### src/rtl/adder_pkg.sv
// Shared types and constants for the switch-adder input controller.
// Operand widths, sum width, the default debounce length and the FSM state type.
package adder_pkg;

    localparam int OP_W          = 4;
    localparam int SUM_W         = 5;
    localparam int DEB_COUNT_DEF = 1_000_000;

    typedef enum logic [1:0] {
        IDLE = 2'd0,
        LOAD = 2'd1,
        SHOW = 2'd2
    } state_t;

endpackage

### src/rtl/btn_debounce.sv
// Push-button conditioner: 2-flop synchroniser, stability counter and rising-edge pulse.
// The debounced level only follows the input after DEB_COUNT consecutive mismatching cycles.
module btn_debounce
    import adder_pkg::*;
#(
    parameter int DEB_COUNT = DEB_COUNT_DEF,
    parameter int CNT_W     = 20
) (
    input  logic clk,
    input  logic rst_n,
    input  logic btn,
    output logic pulse
);

    localparam logic [CNT_W-1:0] LAST = CNT_W'(DEB_COUNT - 1);

    logic [1:0]       sync_q;
    logic [CNT_W-1:0] cnt_q;
    logic             level_q;
    logic             level_d;

    always_ff @(posedge clk or negedge rst_n) begin
        if (!rst_n) begin
            sync_q  <= '0;
            cnt_q   <= '0;
            level_q <= 1'b0;
            level_d <= 1'b0;
        end else begin
            sync_q  <= {sync_q[0], btn};
            level_d <= level_q;
            // Any cycle that agrees with the current level restarts the stability window.
            if (sync_q[1] == level_q) begin
                cnt_q <= '0;
            end else if (cnt_q == LAST) begin
                level_q <= sync_q[1];
                cnt_q   <= '0;
            end else begin
                cnt_q <= cnt_q + 1'b1;
            end
        end
    end

    assign pulse = level_q & ~level_d;

endmodule

### src/rtl/adder_input_ctrl.sv
// Front end of the 4-bit switch adder: button conditioning, operand latch, registered sum
// and the IDLE/LOAD/SHOW sequencer that drives the seven-segment display stage.
module adder_input_ctrl
    import adder_pkg::*;
#(
    parameter int DEB_COUNT = DEB_COUNT_DEF,
    parameter int CNT_W     = 20
) (
    input  logic             clk,
    input  logic             clr_n,
    input  logic [OP_W-1:0]  sw_a,
    input  logic [OP_W-1:0]  sw_b,
    input  logic             btn_calc,
    input  logic             btn_clr,
    output logic [OP_W-1:0]  num1,
    output logic [OP_W-1:0]  num2,
    output logic [SUM_W-1:0] sum,
    output logic             sum_valid,
    output logic             overflow,
    output logic             blank
);

    logic              calc_p;
    logic              clr_p;
    logic [OP_W-1:0]   sw_a_m, sw_a_s;
    logic [OP_W-1:0]   sw_b_m, sw_b_s;
    logic [SUM_W-1:0]  sum_next;
    state_t            state_q, state_d;

    btn_debounce #(.DEB_COUNT(DEB_COUNT), .CNT_W(CNT_W)) u_deb_calc (
        .clk   (clk),
        .rst_n (clr_n),
        .btn   (btn_calc),
        .pulse (calc_p)
    );

    btn_debounce #(.DEB_COUNT(DEB_COUNT), .CNT_W(CNT_W)) u_deb_clr (
        .clk   (clk),
        .rst_n (clr_n),
        .btn   (btn_clr),
        .pulse (clr_p)
    );

    always_ff @(posedge clk or negedge clr_n) begin
        if (!clr_n) begin
            sw_a_m <= '0;
            sw_a_s <= '0;
            sw_b_m <= '0;
            sw_b_s <= '0;
        end else begin
            sw_a_m <= sw_a;
            sw_a_s <= sw_a_m;
            sw_b_m <= sw_b;
            sw_b_s <= sw_b_m;
        end
    end

    always_ff @(posedge clk or negedge clr_n) begin
        if (!clr_n) begin
            state_q <= IDLE;
        end else begin
            state_q <= state_d;
        end
    end

    always_comb begin
        state_d = state_q;
        if (clr_p) begin
            state_d = IDLE;
        end else begin
            case (state_q)
                IDLE:    if (calc_p) state_d = LOAD;
                LOAD:    state_d = SHOW;
                SHOW:    if (calc_p) state_d = LOAD;
                default: state_d = IDLE;
            endcase
        end
    end

    assign sum_next = {1'b0, num1} + {1'b0, num2};

    always_ff @(posedge clk or negedge clr_n) begin
        if (!clr_n) begin
            num1     <= '0;
            num2     <= '0;
            sum      <= '0;
            overflow <= 1'b0;
        end else if (clr_p) begin
            num1     <= '0;
            num2     <= '0;
            sum      <= '0;
            overflow <= 1'b0;
        end else begin
            // Operands are held in LOAD so the sum always matches what is displayed.
            if (calc_p && state_q != LOAD) begin
                num1 <= sw_a_s;
                num2 <= sw_b_s;
            end
            if (state_q == LOAD) begin
                sum      <= sum_next;
                overflow <= sum_next[SUM_W-1];
            end
        end
    end

    assign sum_valid = (state_q == SHOW);
    assign blank     = (state_q == IDLE);

endmodule

### config.mk
export PLATFORM = asap7
export DESIGN_NAME = adder_input_ctrl
export DESIGN_NICKNAME = d
export VERILOG_FILES = /design/src/rtl/adder_pkg.sv /design/src/rtl/btn_debounce.sv /design/src/rtl/adder_input_ctrl.sv
export SDC_FILE = /design/constraint.sdc
export NUM_CORES = 1
export LEC_CHECK = 0
export BUFFER_PORTS_ARGS = -buffer_cell BUFx2_ASAP7_75t_R
export CAP_MARGIN = 20
export CELL_PAD_IN_SITES_DETAIL_PLACEMENT = 1
export CELL_PAD_IN_SITES_GLOBAL_PLACEMENT = 1
export CORE_MARGIN = 0.75
export CORE_UTILIZATION = 37
export CORNER = TC
export CTS_CLUSTER_DIAMETER = 15
export DETAILED_ROUTE_END_ITERATION = 12
export PLACE_DENSITY = 0.74
export SLEW_MARGIN = 10
export SYNTH_ARGS = -nofsm -noshare
export SYNTH_HDL_FRONTEND = slang
export SYNTH_SLANG_ARGS = --single-unit
### constraint.sdc
# times in ps, capacitances in fF
create_clock -name clk -period 600 [get_ports clk]
set_clock_uncertainty 15 [all_clocks]
set_input_delay 120 -clock clk [delete_from_list [all_inputs] [get_ports clk]]
set_output_delay 120 -clock clk [all_outputs]
set_load 10 [all_outputs]
==> impl_metrics.toml, run 1 <==
[floorplanning]
start_util = 0.380
die_h_um = 13.4
die_w_um = 13.4
die_area_um2 = 179
boundaryPins = 28
core_area_um2 = 137
rows = 43

[clock_tree]
cts_sinks = 79
cts_tree = "done"
numCtsBuffers = 9
cts_hold_buf = 0
clk_latency_ps = 64
htreeDepth = 3
cts_setup_buffers = 0
cts_max_path_buffers = 2
clockRootBuffer = "BUFx4"
path_clk_slew_ps = 24
post_cts_resized = 0

[finish]
diodes = 0
final_area_um2 = 61.4
final_cells = 508
multi_input_area_um2 = 19.8
ff_latch_area_um2 = 29.9
nets = 432
final_cell_mix = "DFFASRHQNx1, TIEHIx1, INVx1"
area_growth_pct = 17.6
fill_cells = 842
layout-drive-gt1-share = 0.216

[setup_path]
cp.required_ps = 465
path_class = "register to output port"
cpPeakStageDelay_ps = 66
slowest_stage = "DFFASRHQNx1"
cp-end-kind = "output port"
worst_setup_path_start_kind = "register"
crit_fanout = 7
crit_family = "buffers and inverters"
crit_arrival_ps = 232
critPathBufInv = 2
cp_cell_sequence = "INVx1 -> NOR2x1 -> BUFx2"

[yosys]
yosys.cell_types.count = 33
synth_flop_cell = "DFFASRHQNx1"
avgSynthCellArea_um2 = 0.169
netlist_instances = 310
synth_area_um2 = 52.2
yosysSeqAreaShare = 0.573
async_reset_ff_frac = 1.00
synth_seq_cells = 79
ys_warn_count = 1

[power]
seq_power_share = 0.446
switchingPower_mw = 0.0632
p_sw_frac = 0.282
internal-power_mw = 0.161
clkPwrFrac = 0.497
irDropWorstVdd_mv = 0.921
powerDensity_mw_per_mm2 = 3650
power_frac_comb = 0.058
p_leak_nw = 39.6

[timing]
final.setup.tns_ps = 0
worst_slew_pin_slew_ps = 161
drv_slew = 0
whs_ps = 28.0
fin_ws_ps = 233
period_minus_slack_ps = 367
slew_headroom = 0.496
finalSetupViolations = 0
period_share = 0.612
grt_setup_unrepaired = "no"
hold_viol = 0
fmax_mhz = 2730

[global_routing]
track_usage = 0.0638
grt_overflow = 0
grt_start_max_net_pins = 56
grt_pass1_vias = 3108
grt_pass1_wl_um = 1450

[route]
drt_iter0_drc = 67
drtAntennaViolNets = 0
first_pass_iters = 4
vias = 3223
avgRoutedWirePerCell_um = 1.71
postRouteWirelength_um = 868
drc = 0
vias_per_cell = 6.34

[status]
status = "complete, no violations"

[placement]
pre_cts_slack_ps = 305
portBuffers = 27
place_inst = 492
place_area_um2 = 59.4
dp_hpwl_um = 635
gp_congestion = 0.516

[run]
maxCapViolCount = 0

[min_path]
hold_path_class = "register to register"
[worst reg2reg max path: stages (launching register included)]
cell,delay (ps)
DFFASRHQNx1,78
OR5x1,77
OR2x6,41
OA31x2,35
OA211x2,43
[kinds of logic (layout without fill, tap and decap cells)]
group	Yosys count	in the layout	share of synthesized area
xor gates and xnor gates	7	7	0.0215
and+or+nand+nor	115	115	0.209
AOI/OAI and AO/OA	56	56	0.136
DFF	79	79	0.573
other	1	79	0.000837
adders and majority gates	3	3	0.0117
buffers and inverters	49	83	0.0477
[flip-flops by register name, summed over array words and instances, names as in the netlist]
register	count
u_deb_clr.level_d	1
state_q	2
u_deb_calc.level_d	1
sw_a_s	4
u_deb_clr.level_q	1
u_deb_calc.level_q	1
sw_a_m	4
u_deb_calc.sync_q	2
u_deb_clr.cnt_q	20
sum	5
sw_b_m	4
u_deb_calc.cnt_q	20
sw_b_s	4
num1	4
num2	4
u_deb_clr.sync_q	2
[routing by layer]
metal / vias to the layer above / global-route usage / wire [um]
M1: 1195 / - / -
M2: 1873 / 0.132 / 317
M3: 120 / 0.134 / 475
M4: 35 / 0.0260 / 54
M5: 0 / 0.0204 / 22
M6: 0 / 0 / 0
M7: - / 0 / 0
[stage by stage]
stage,util,power (mW)
2_1_floorplan,-,0.111
3_3_place_gp,0.433,0.116
3_5_place_dp,0.433,0.116
4_1_cts,0.447,0.226
5_1_grt,0.447,0.232
6_report,0.447,0.224
[worst paths after layout]
path,from,endpoint,slack (ps),cells after the start
worst max register to register,u_deb_clr.cnt_q[0],u_deb_clr.cnt_q[14],307,4
worst min register to register,sw_a_m[0],sw_a_s[0],28,1
worst max-delay path,state_q[0],sum_valid,233,3
min in group asynchronous,clr_n,u_deb_calc.cnt_q[19],52,1
worst min-delay path,sw_a_m[0],sw_a_s[0],28,1
max in group asynchronous,clr_n,sum[1],388,2
[final cells by class]
type | instances | area share
clock buffers | 15 | 0.0313
clock inverters | 1 | 0.00119
inverters | 39 | 0.0278
multi-input cells | 181 | 0.322
flip-flops and latches | 79 | 0.488
well taps | 86 | 0.0408
tie cells | 79 | 0.0563
repair buffers | 28 | 0.0335
[power groups by stage]
stage | clock [mW] | sequential, mW | combinational (mW)
2_1_floorplan | 0 | 0.103 | 0.00811
3_3_place_gp | 0 | 0.103 | 0.0127
3_5_place_dp | 0 | 0.103 | 0.0128
4_1_cts | 0.113 | 0.0999 | 0.0129
5_1_grt | 0.118 | 0.100 | 0.0140
6_report | 0.111 | 0.0999 | 0.0129
[synthesized netlist by cell type, types with 2 or more instances]
master / count / share of area
OR4x1: 13 / 0.025
DFFASRHQNx1: 79 / 0.57
OAI22x1: 8 / 0.022
OR3x1: 19 / 0.032
AND2x2: 9 / 0.015
AND3x1: 25 / 0.042
INVx1: 39 / 0.033
AND4x1: 2 / 0.0039
OAI21x1: 16 / 0.036
AOI21x1: 5 / 0.011
OA21x2: 3 / 0.0059
OA31x2: 2 / 0.0084
NOR3x1: 2 / 0.0061
XOR2x2: 6 / 0.018
NOR2x1: 7 / 0.012
AO31x2: 3 / 0.013
OR5x1: 5 / 0.011
NAND2x1: 20 / 0.033
BUFx2: 8 / 0.011
AO21x1: 6 / 0.010
OR2x2: 7 / 0.012
OR2x6: 2 / 0.0067
OA211x2: 12 / 0.027
FAx1: 3 / 0.012
Power figures use the tool's default switching activity.
==> inputs of run 2 (changes only) <==
- ABC_AREA: not set -> 1
- PLACE_DENSITY: 0.74 -> 0.77
- clock period: 600 -> 324 ps (I/O delays scaled with it)
==> run 2 against run 1 <==
Compared with the run above:
- register-to-register slack got worse by 270 ps
- non-clock buffer count is 25 higher
- area after synthesis rose by 8.0%
==> impl_metrics.toml, run 2 <==
[yosys]
synth_seq_cells = 79
yosys.cell_types.count = 25
synth-simple-area-share = 0.269
synth_area_um2 = 56.4
synth_xor_area_frac = 0.0114
yosys-top-cells-area = "DFFASRHQNx1, NOR2x1, NAND2x1, INVx1, AND3x1"
synth.largest_area_cell = "DFFASRHQNx1"
async_reset_ff_frac = 1.00
synth_fa_ha_area_frac = 0.0109
netlist_top_cells_count = "DFFASRHQNx1, INVx1, NOR2x1"
avgSynthCellArea_um2 = 0.150
ys_warn_count = 1
netlist_instances = 376
yosysTopAreaCellShare = 0.531
yosysSeqAreaShare = 0.531
synth_flop_cell = "DFFASRHQNx1"
synth_comb_area_leader = "simple AND/OR/NAND/NOR gates"
synth_most_common_cell = "DFFASRHQNx1"
synth-compound-area-share = 0.113

[setup_path]
crit_fanout = 5
worstReg2RegStart = "u_deb_clr.cnt_q[0]"
crit_end = "sum_valid"
slowest_stage = "DFFASRHQNx1"
path_class = "register to output port"
cp.required_ps = 244
crit_start = "state_q[0]"
cpPeakStageDelay_ps = 77
r2r-end = "u_deb_clr.cnt_q[17]"
crit_arrival_ps = 220
worst_setup_path_start_kind = "register"
cp_cell_sequence = "INVx1 -> NOR2x1 -> BUFx2"
cp-end-kind = "output port"
r2r_cells = 8
r2r_slack_ps = 39

[route]
dr_wl_m4_um = 40
avgRoutedWirePerCell_um = 1.60
wl_m2_um = 369
postRouteWirelength_um = 969
drc = 0
drt_iter0_drc = 80
first_pass_iters = 2
vias = 3511
wl_m3_um = 532
vias_per_cell = 5.78
drtAntennaViolNets = 0

[clock_tree]
path_clk_slew_ps = 24
post_cts_resized = 0
clk_latency_ps = 64
cts_tree = "done"
cts_max_path_buffers = 2
cts_sinks = 79
htreeDepth = 3
numCtsBuffers = 9
clockRootBuffer = "BUFx4"

[finish]
area_growth_pct = 20.4
diodes = 0
fin_util = 0.454
final_cells = 607
top_regs = "u_deb_calc.cnt_q: 20 flops, u_deb_clr.cnt_q: 20 flops, sum: 5 flops"
layout-drive-gt1-share = 0.203
nets = 528
final_cell_mix = "DFFASRHQNx1, TIEHIx1, INVx1"

[timing]
period_minus_slack_ps = 300
fmax_mhz = 3330
drv_slew = 0
worst_slew_pin_slew_ps = 152
slew_headroom = 0.526
period_share = 0.927
final.setup.tns_ps = 0
finalSetupViolations = 0
grt_setup_unrepaired = "no"
fin_ws_ps = 23.7
hold_viol = 0

[global_routing]
grt_pass1_vias = 3689
grt_start_max_net_pins = 30
grt_pass1_wl_um = 1680
track_usage = 0.0671
grt_overflow = 0

[power]
powerDensity_mw_per_mm2 = 6000
p_leak_nw = 42.9
power_mw = 0.408
irDropWorstVdd_mv = 2.76

[floorplanning]
rows = 45
die_w_um = 13.8
start_util = 0.377
die_area_um2 = 192
core_area_um2 = 150
boundaryPins = 28
die_h_um = 13.8

[placement]
gp_congestion = 0.538
dp_hpwl_um = 739
portBuffers = 27
place_inst = 572
pre_cts_slack_ps = 39.3

[run]
maxCapViolCount = 0

[min_path]
hold_path_class = "primary input to asynchronous set/reset pin"

[status]
status = "complete, no violations"
==> run 2: cell count changes after synthesis, moves of 12 or more <==
cell     delta
NOR2x1     +37
INVx1      +28
NAND2x1    +19
OR3x1      -14
OR4x1      -13
AO22x1     +12
OA211x2    -12
==> run 2: kinds of logic (layout without fill, tap and decap cells) <==
| family | after synthesis | in the layout |
|---|---|---|
| AO/OA/AOI/OAI | 58 | 58 |
| XOR/XNOR | 4 | 4 |
| adder cells (fa/ha/maj) | 3 | 3 |
| buffers and inverters | 76 | 139 |
| flip-flops | 79 | 79 |
| other | 1 | 79 |
| AND/OR/NAND/NOR | 155 | 155 |
==> run 2: power by group <==
group          switching (mW)  internal, mW  leakage (nW)
Combinational          0.0206       0.00985          28.7
Clock                   0.102        0.0912          2.29
Sequential            0.00356         0.180          12.0
==> run 2: what timing repair did <==
item                                    in CTS  in global routing
setup buffers                                0                  0
endpoints found under the setup margin       0                  0
endpoints found under the hold margin       10                  1
hold buffers                                19                  1
==> run 2: worst max-delay path: cells and delay by family, from the launching register on <==
kind                   cells  cell delay (ps)
buffers and inverters      2               63
and+or+nand+nor            1               17
DFF                        1               77
==> run 2: per-layer routing <==
layer | global-route usage | share of wire | vias to the layer above
M7 | 0 | 0 | -
M6 | 0 | 0 | 0
M5 | 0.0213 | 0.028 | 2
M4 | 0.0155 | 0.041 | 30
M3 | 0.147 | 0.55 | 102
M2 | 0.142 | 0.38 | 2010
M1 | - | - | 1367
==> run 2: worst min path at each step <==
stage / end / depth (start not counted) / slack [ps] / start
after global routing: u_deb_clr.cnt_q[18] / 1 / 3 / clr_n
after detailed placement: u_deb_clr.sync_q[1] / 1 / 33 / u_deb_clr.sync_q[0]
after floorplan: num1[0] / 0 / 29 / clr_n
after global placement: sw_b_s[1] / 1 / 32 / sw_b_m[1]
after CTS: u_deb_clr.sync_q[0] / 2 / 0.4 / btn_clr
final: u_deb_clr.cnt_q[18] / 1 / 2 / clr_n
==> run 2: metrics by stage <==
step,instance area [um2],hold WS (ps)
final,68.0,1.71
after global routing,68.0,2.53
after CTS,67.9,0.368
after detailed placement,64.7,33.0
after global placement,64.7,32.1
after floorplan,59.8,28.6
==> run 2: final cells by class <==
| cell class | count | area (um2) |
|---|---|---|
| clock buffers | 12 | 1.50 |
| clock inverters | 3 | 0.292 |
| fillers | 939 | 81.6 |
| inverters | 71 | 3.22 |
| multi-input cells | 220 | 22.8 |
| flip-flops and latches | 79 | 29.9 |
| well taps | 90 | 2.62 |
| tie cells | 79 | 3.46 |
| repair buffers | 53 | 4.07 |
==> inputs of run 3 (changes only) <==
- RECOVER_POWER: not set -> 50
==> run 3 against run 2 <==
Compared with the run above:
- first-iteration DRC count fell by 7.5%
- largest cell class unchanged
- flip-flop and latch count stayed put
- global-route usage did not move
- total power is 0.16% lower
- critical path depth unchanged
- sequential share of layout area is 0.095 points higher
- clock power barely moved
- worst hold slack hardly changed
==> impl_metrics.toml, run 3 (synthesis results as in run 2) <==
[status]
status = "complete, no violations"

[route]
drt_iter0_drc = 74
postRouteWirelength_um = 970
drc = 0
avgRoutedWirePerCell_um = 1.60
drtAntennaViolNets = 0
vias_per_cell = 5.86
first_pass_iters = 2
vias = 3555

[placement]
gp_congestion = 0.538
dp_hpwl_um = 739
pre_cts_slack_ps = 39.3
portBuffers = 27

[timing]
drv_slew = 0
period_minus_slack_ps = 300
slew_headroom = 0.553
final.setup.tns_ps = 0
grt_setup_unrepaired = "no"
fmax_mhz = 3330
hold_viol = 0
fin_ws_ps = 23.6
worst_slew_pin_slew_ps = 143
period_share = 0.927
finalSetupViolations = 0

[floorplanning]
rows = 45
boundaryPins = 28
core_area_um2 = 150
start_util = 0.377
die_w_um = 13.8
die_area_um2 = 192
die_h_um = 13.8

[finish]
multi_input_area_um2 = 22.8
area_growth_pct = 20.2
layout-drive-gt1-share = 0.203
fill_cells = 939
final_cell_mix = "DFFASRHQNx1, TIEHIx1, INVx1"
diodes = 0
top_regs = "u_deb_calc.cnt_q: 20 flops, u_deb_clr.cnt_q: 20 flops, sum: 5 flops"
nets = 528
ff_latch_area_um2 = 29.9

[global_routing]
grt_overflow = 0
grt_start_max_net_pins = 30
grt_pass1_wl_um = 1680
track_usage = 0.0671
grt_pass1_vias = 3689

[power]
irDropWorstVdd_mv = 2.75
p_leak_nw = 42.7
powerDensity_mw_per_mm2 = 6010

[setup_path]
cp.required_ps = 244
cp_cell_sequence = "INVx1 -> NOR2x1 -> BUFx2"
path_class = "register to output port"
critPathBufInv = 2
crit_fanout = 5
slowest_stage = "DFFASRHQNx1"
cp-end-kind = "output port"
crit_arrival_ps = 221
crit_family = "flip-flops"
worst_setup_path_start_kind = "register"
cpPeakStageDelay_ps = 77

[clock_tree]
path_clk_slew_ps = 24
clockRootBuffer = "BUFx4"
cts_max_path_buffers = 2
cts_tree = "done"
clk_latency_ps = 64
numCtsBuffers = 9
htreeDepth = 3
cts_sinks = 79
post_cts_resized = 0

[min_path]
hold_path_class = "primary input to asynchronous set/reset pin"

[run]
maxCapViolCount = 0
## run 3: per-stage QoR
stage,area [um2],hold slack (ps),util,std cells,total power [mW]
after global routing,67.8,1.19,0.453,607,0.423
final,67.8,1.72,0.453,607,0.407
after floorplan,59.8,28.6,-,454,0.205
after detailed placement,64.7,33.0,0.433,572,0.216
after global placement,64.7,32.1,0.433,572,0.215
after CTS,67.9,0.368,0.454,606,0.411
## run 3: worst paths after layout
kind | start | endpoint | slack (ps) | depth (start not counted)
worst max-delay path | state_q[0] | sum_valid | 24 | 3
worst min-delay path | clr_n | u_deb_clr.cnt_q[18] | 2 | 1
worst max register to register | u_deb_clr.cnt_q[0] | u_deb_clr.cnt_q[17] | 39 | 8
worst min register to register | u_deb_clr.sync_q[0] | u_deb_clr.sync_q[1] | 28 | 1
max in group asynchronous | clr_n | u_deb_clr.cnt_q[3] | 166 | 2
min in group clk | sw_a[2] | sw_a_m[2] | 17 | 3
## run 3: final cells by class
class	count	area share
tie cells	79	0.0510
multi-input cells	220	0.337
clock inverters	3	0.00430
repair buffers	53	0.0578
clock buffers	12	0.0221
well taps	90	0.0387
inverters	71	0.0475
flip-flops and latches	79	0.442
## run 3: power breakdown
part           total (mW)  internal (mW)  switching, mW
registers           0.184          0.180        0.00357
clock network       0.194         0.0912          0.102
logic              0.0298        0.00929         0.0205
## run 3: metal layers
layer  GRT usage  wire length (um)  vias to the layer above
M2         0.142               365                     2036
M5        0.0213                27                        2
M3         0.147               530                      120
M1             -                 -                     1367
M6             0                 0                        0
M4        0.0155                45                       30
M7             0                 0                        -
## run 3: timing repair
item                      in CTS  in global routing
setup buffers                  0                  0
hold endpoints to repair      10                  1
hold buffers                  19                  1
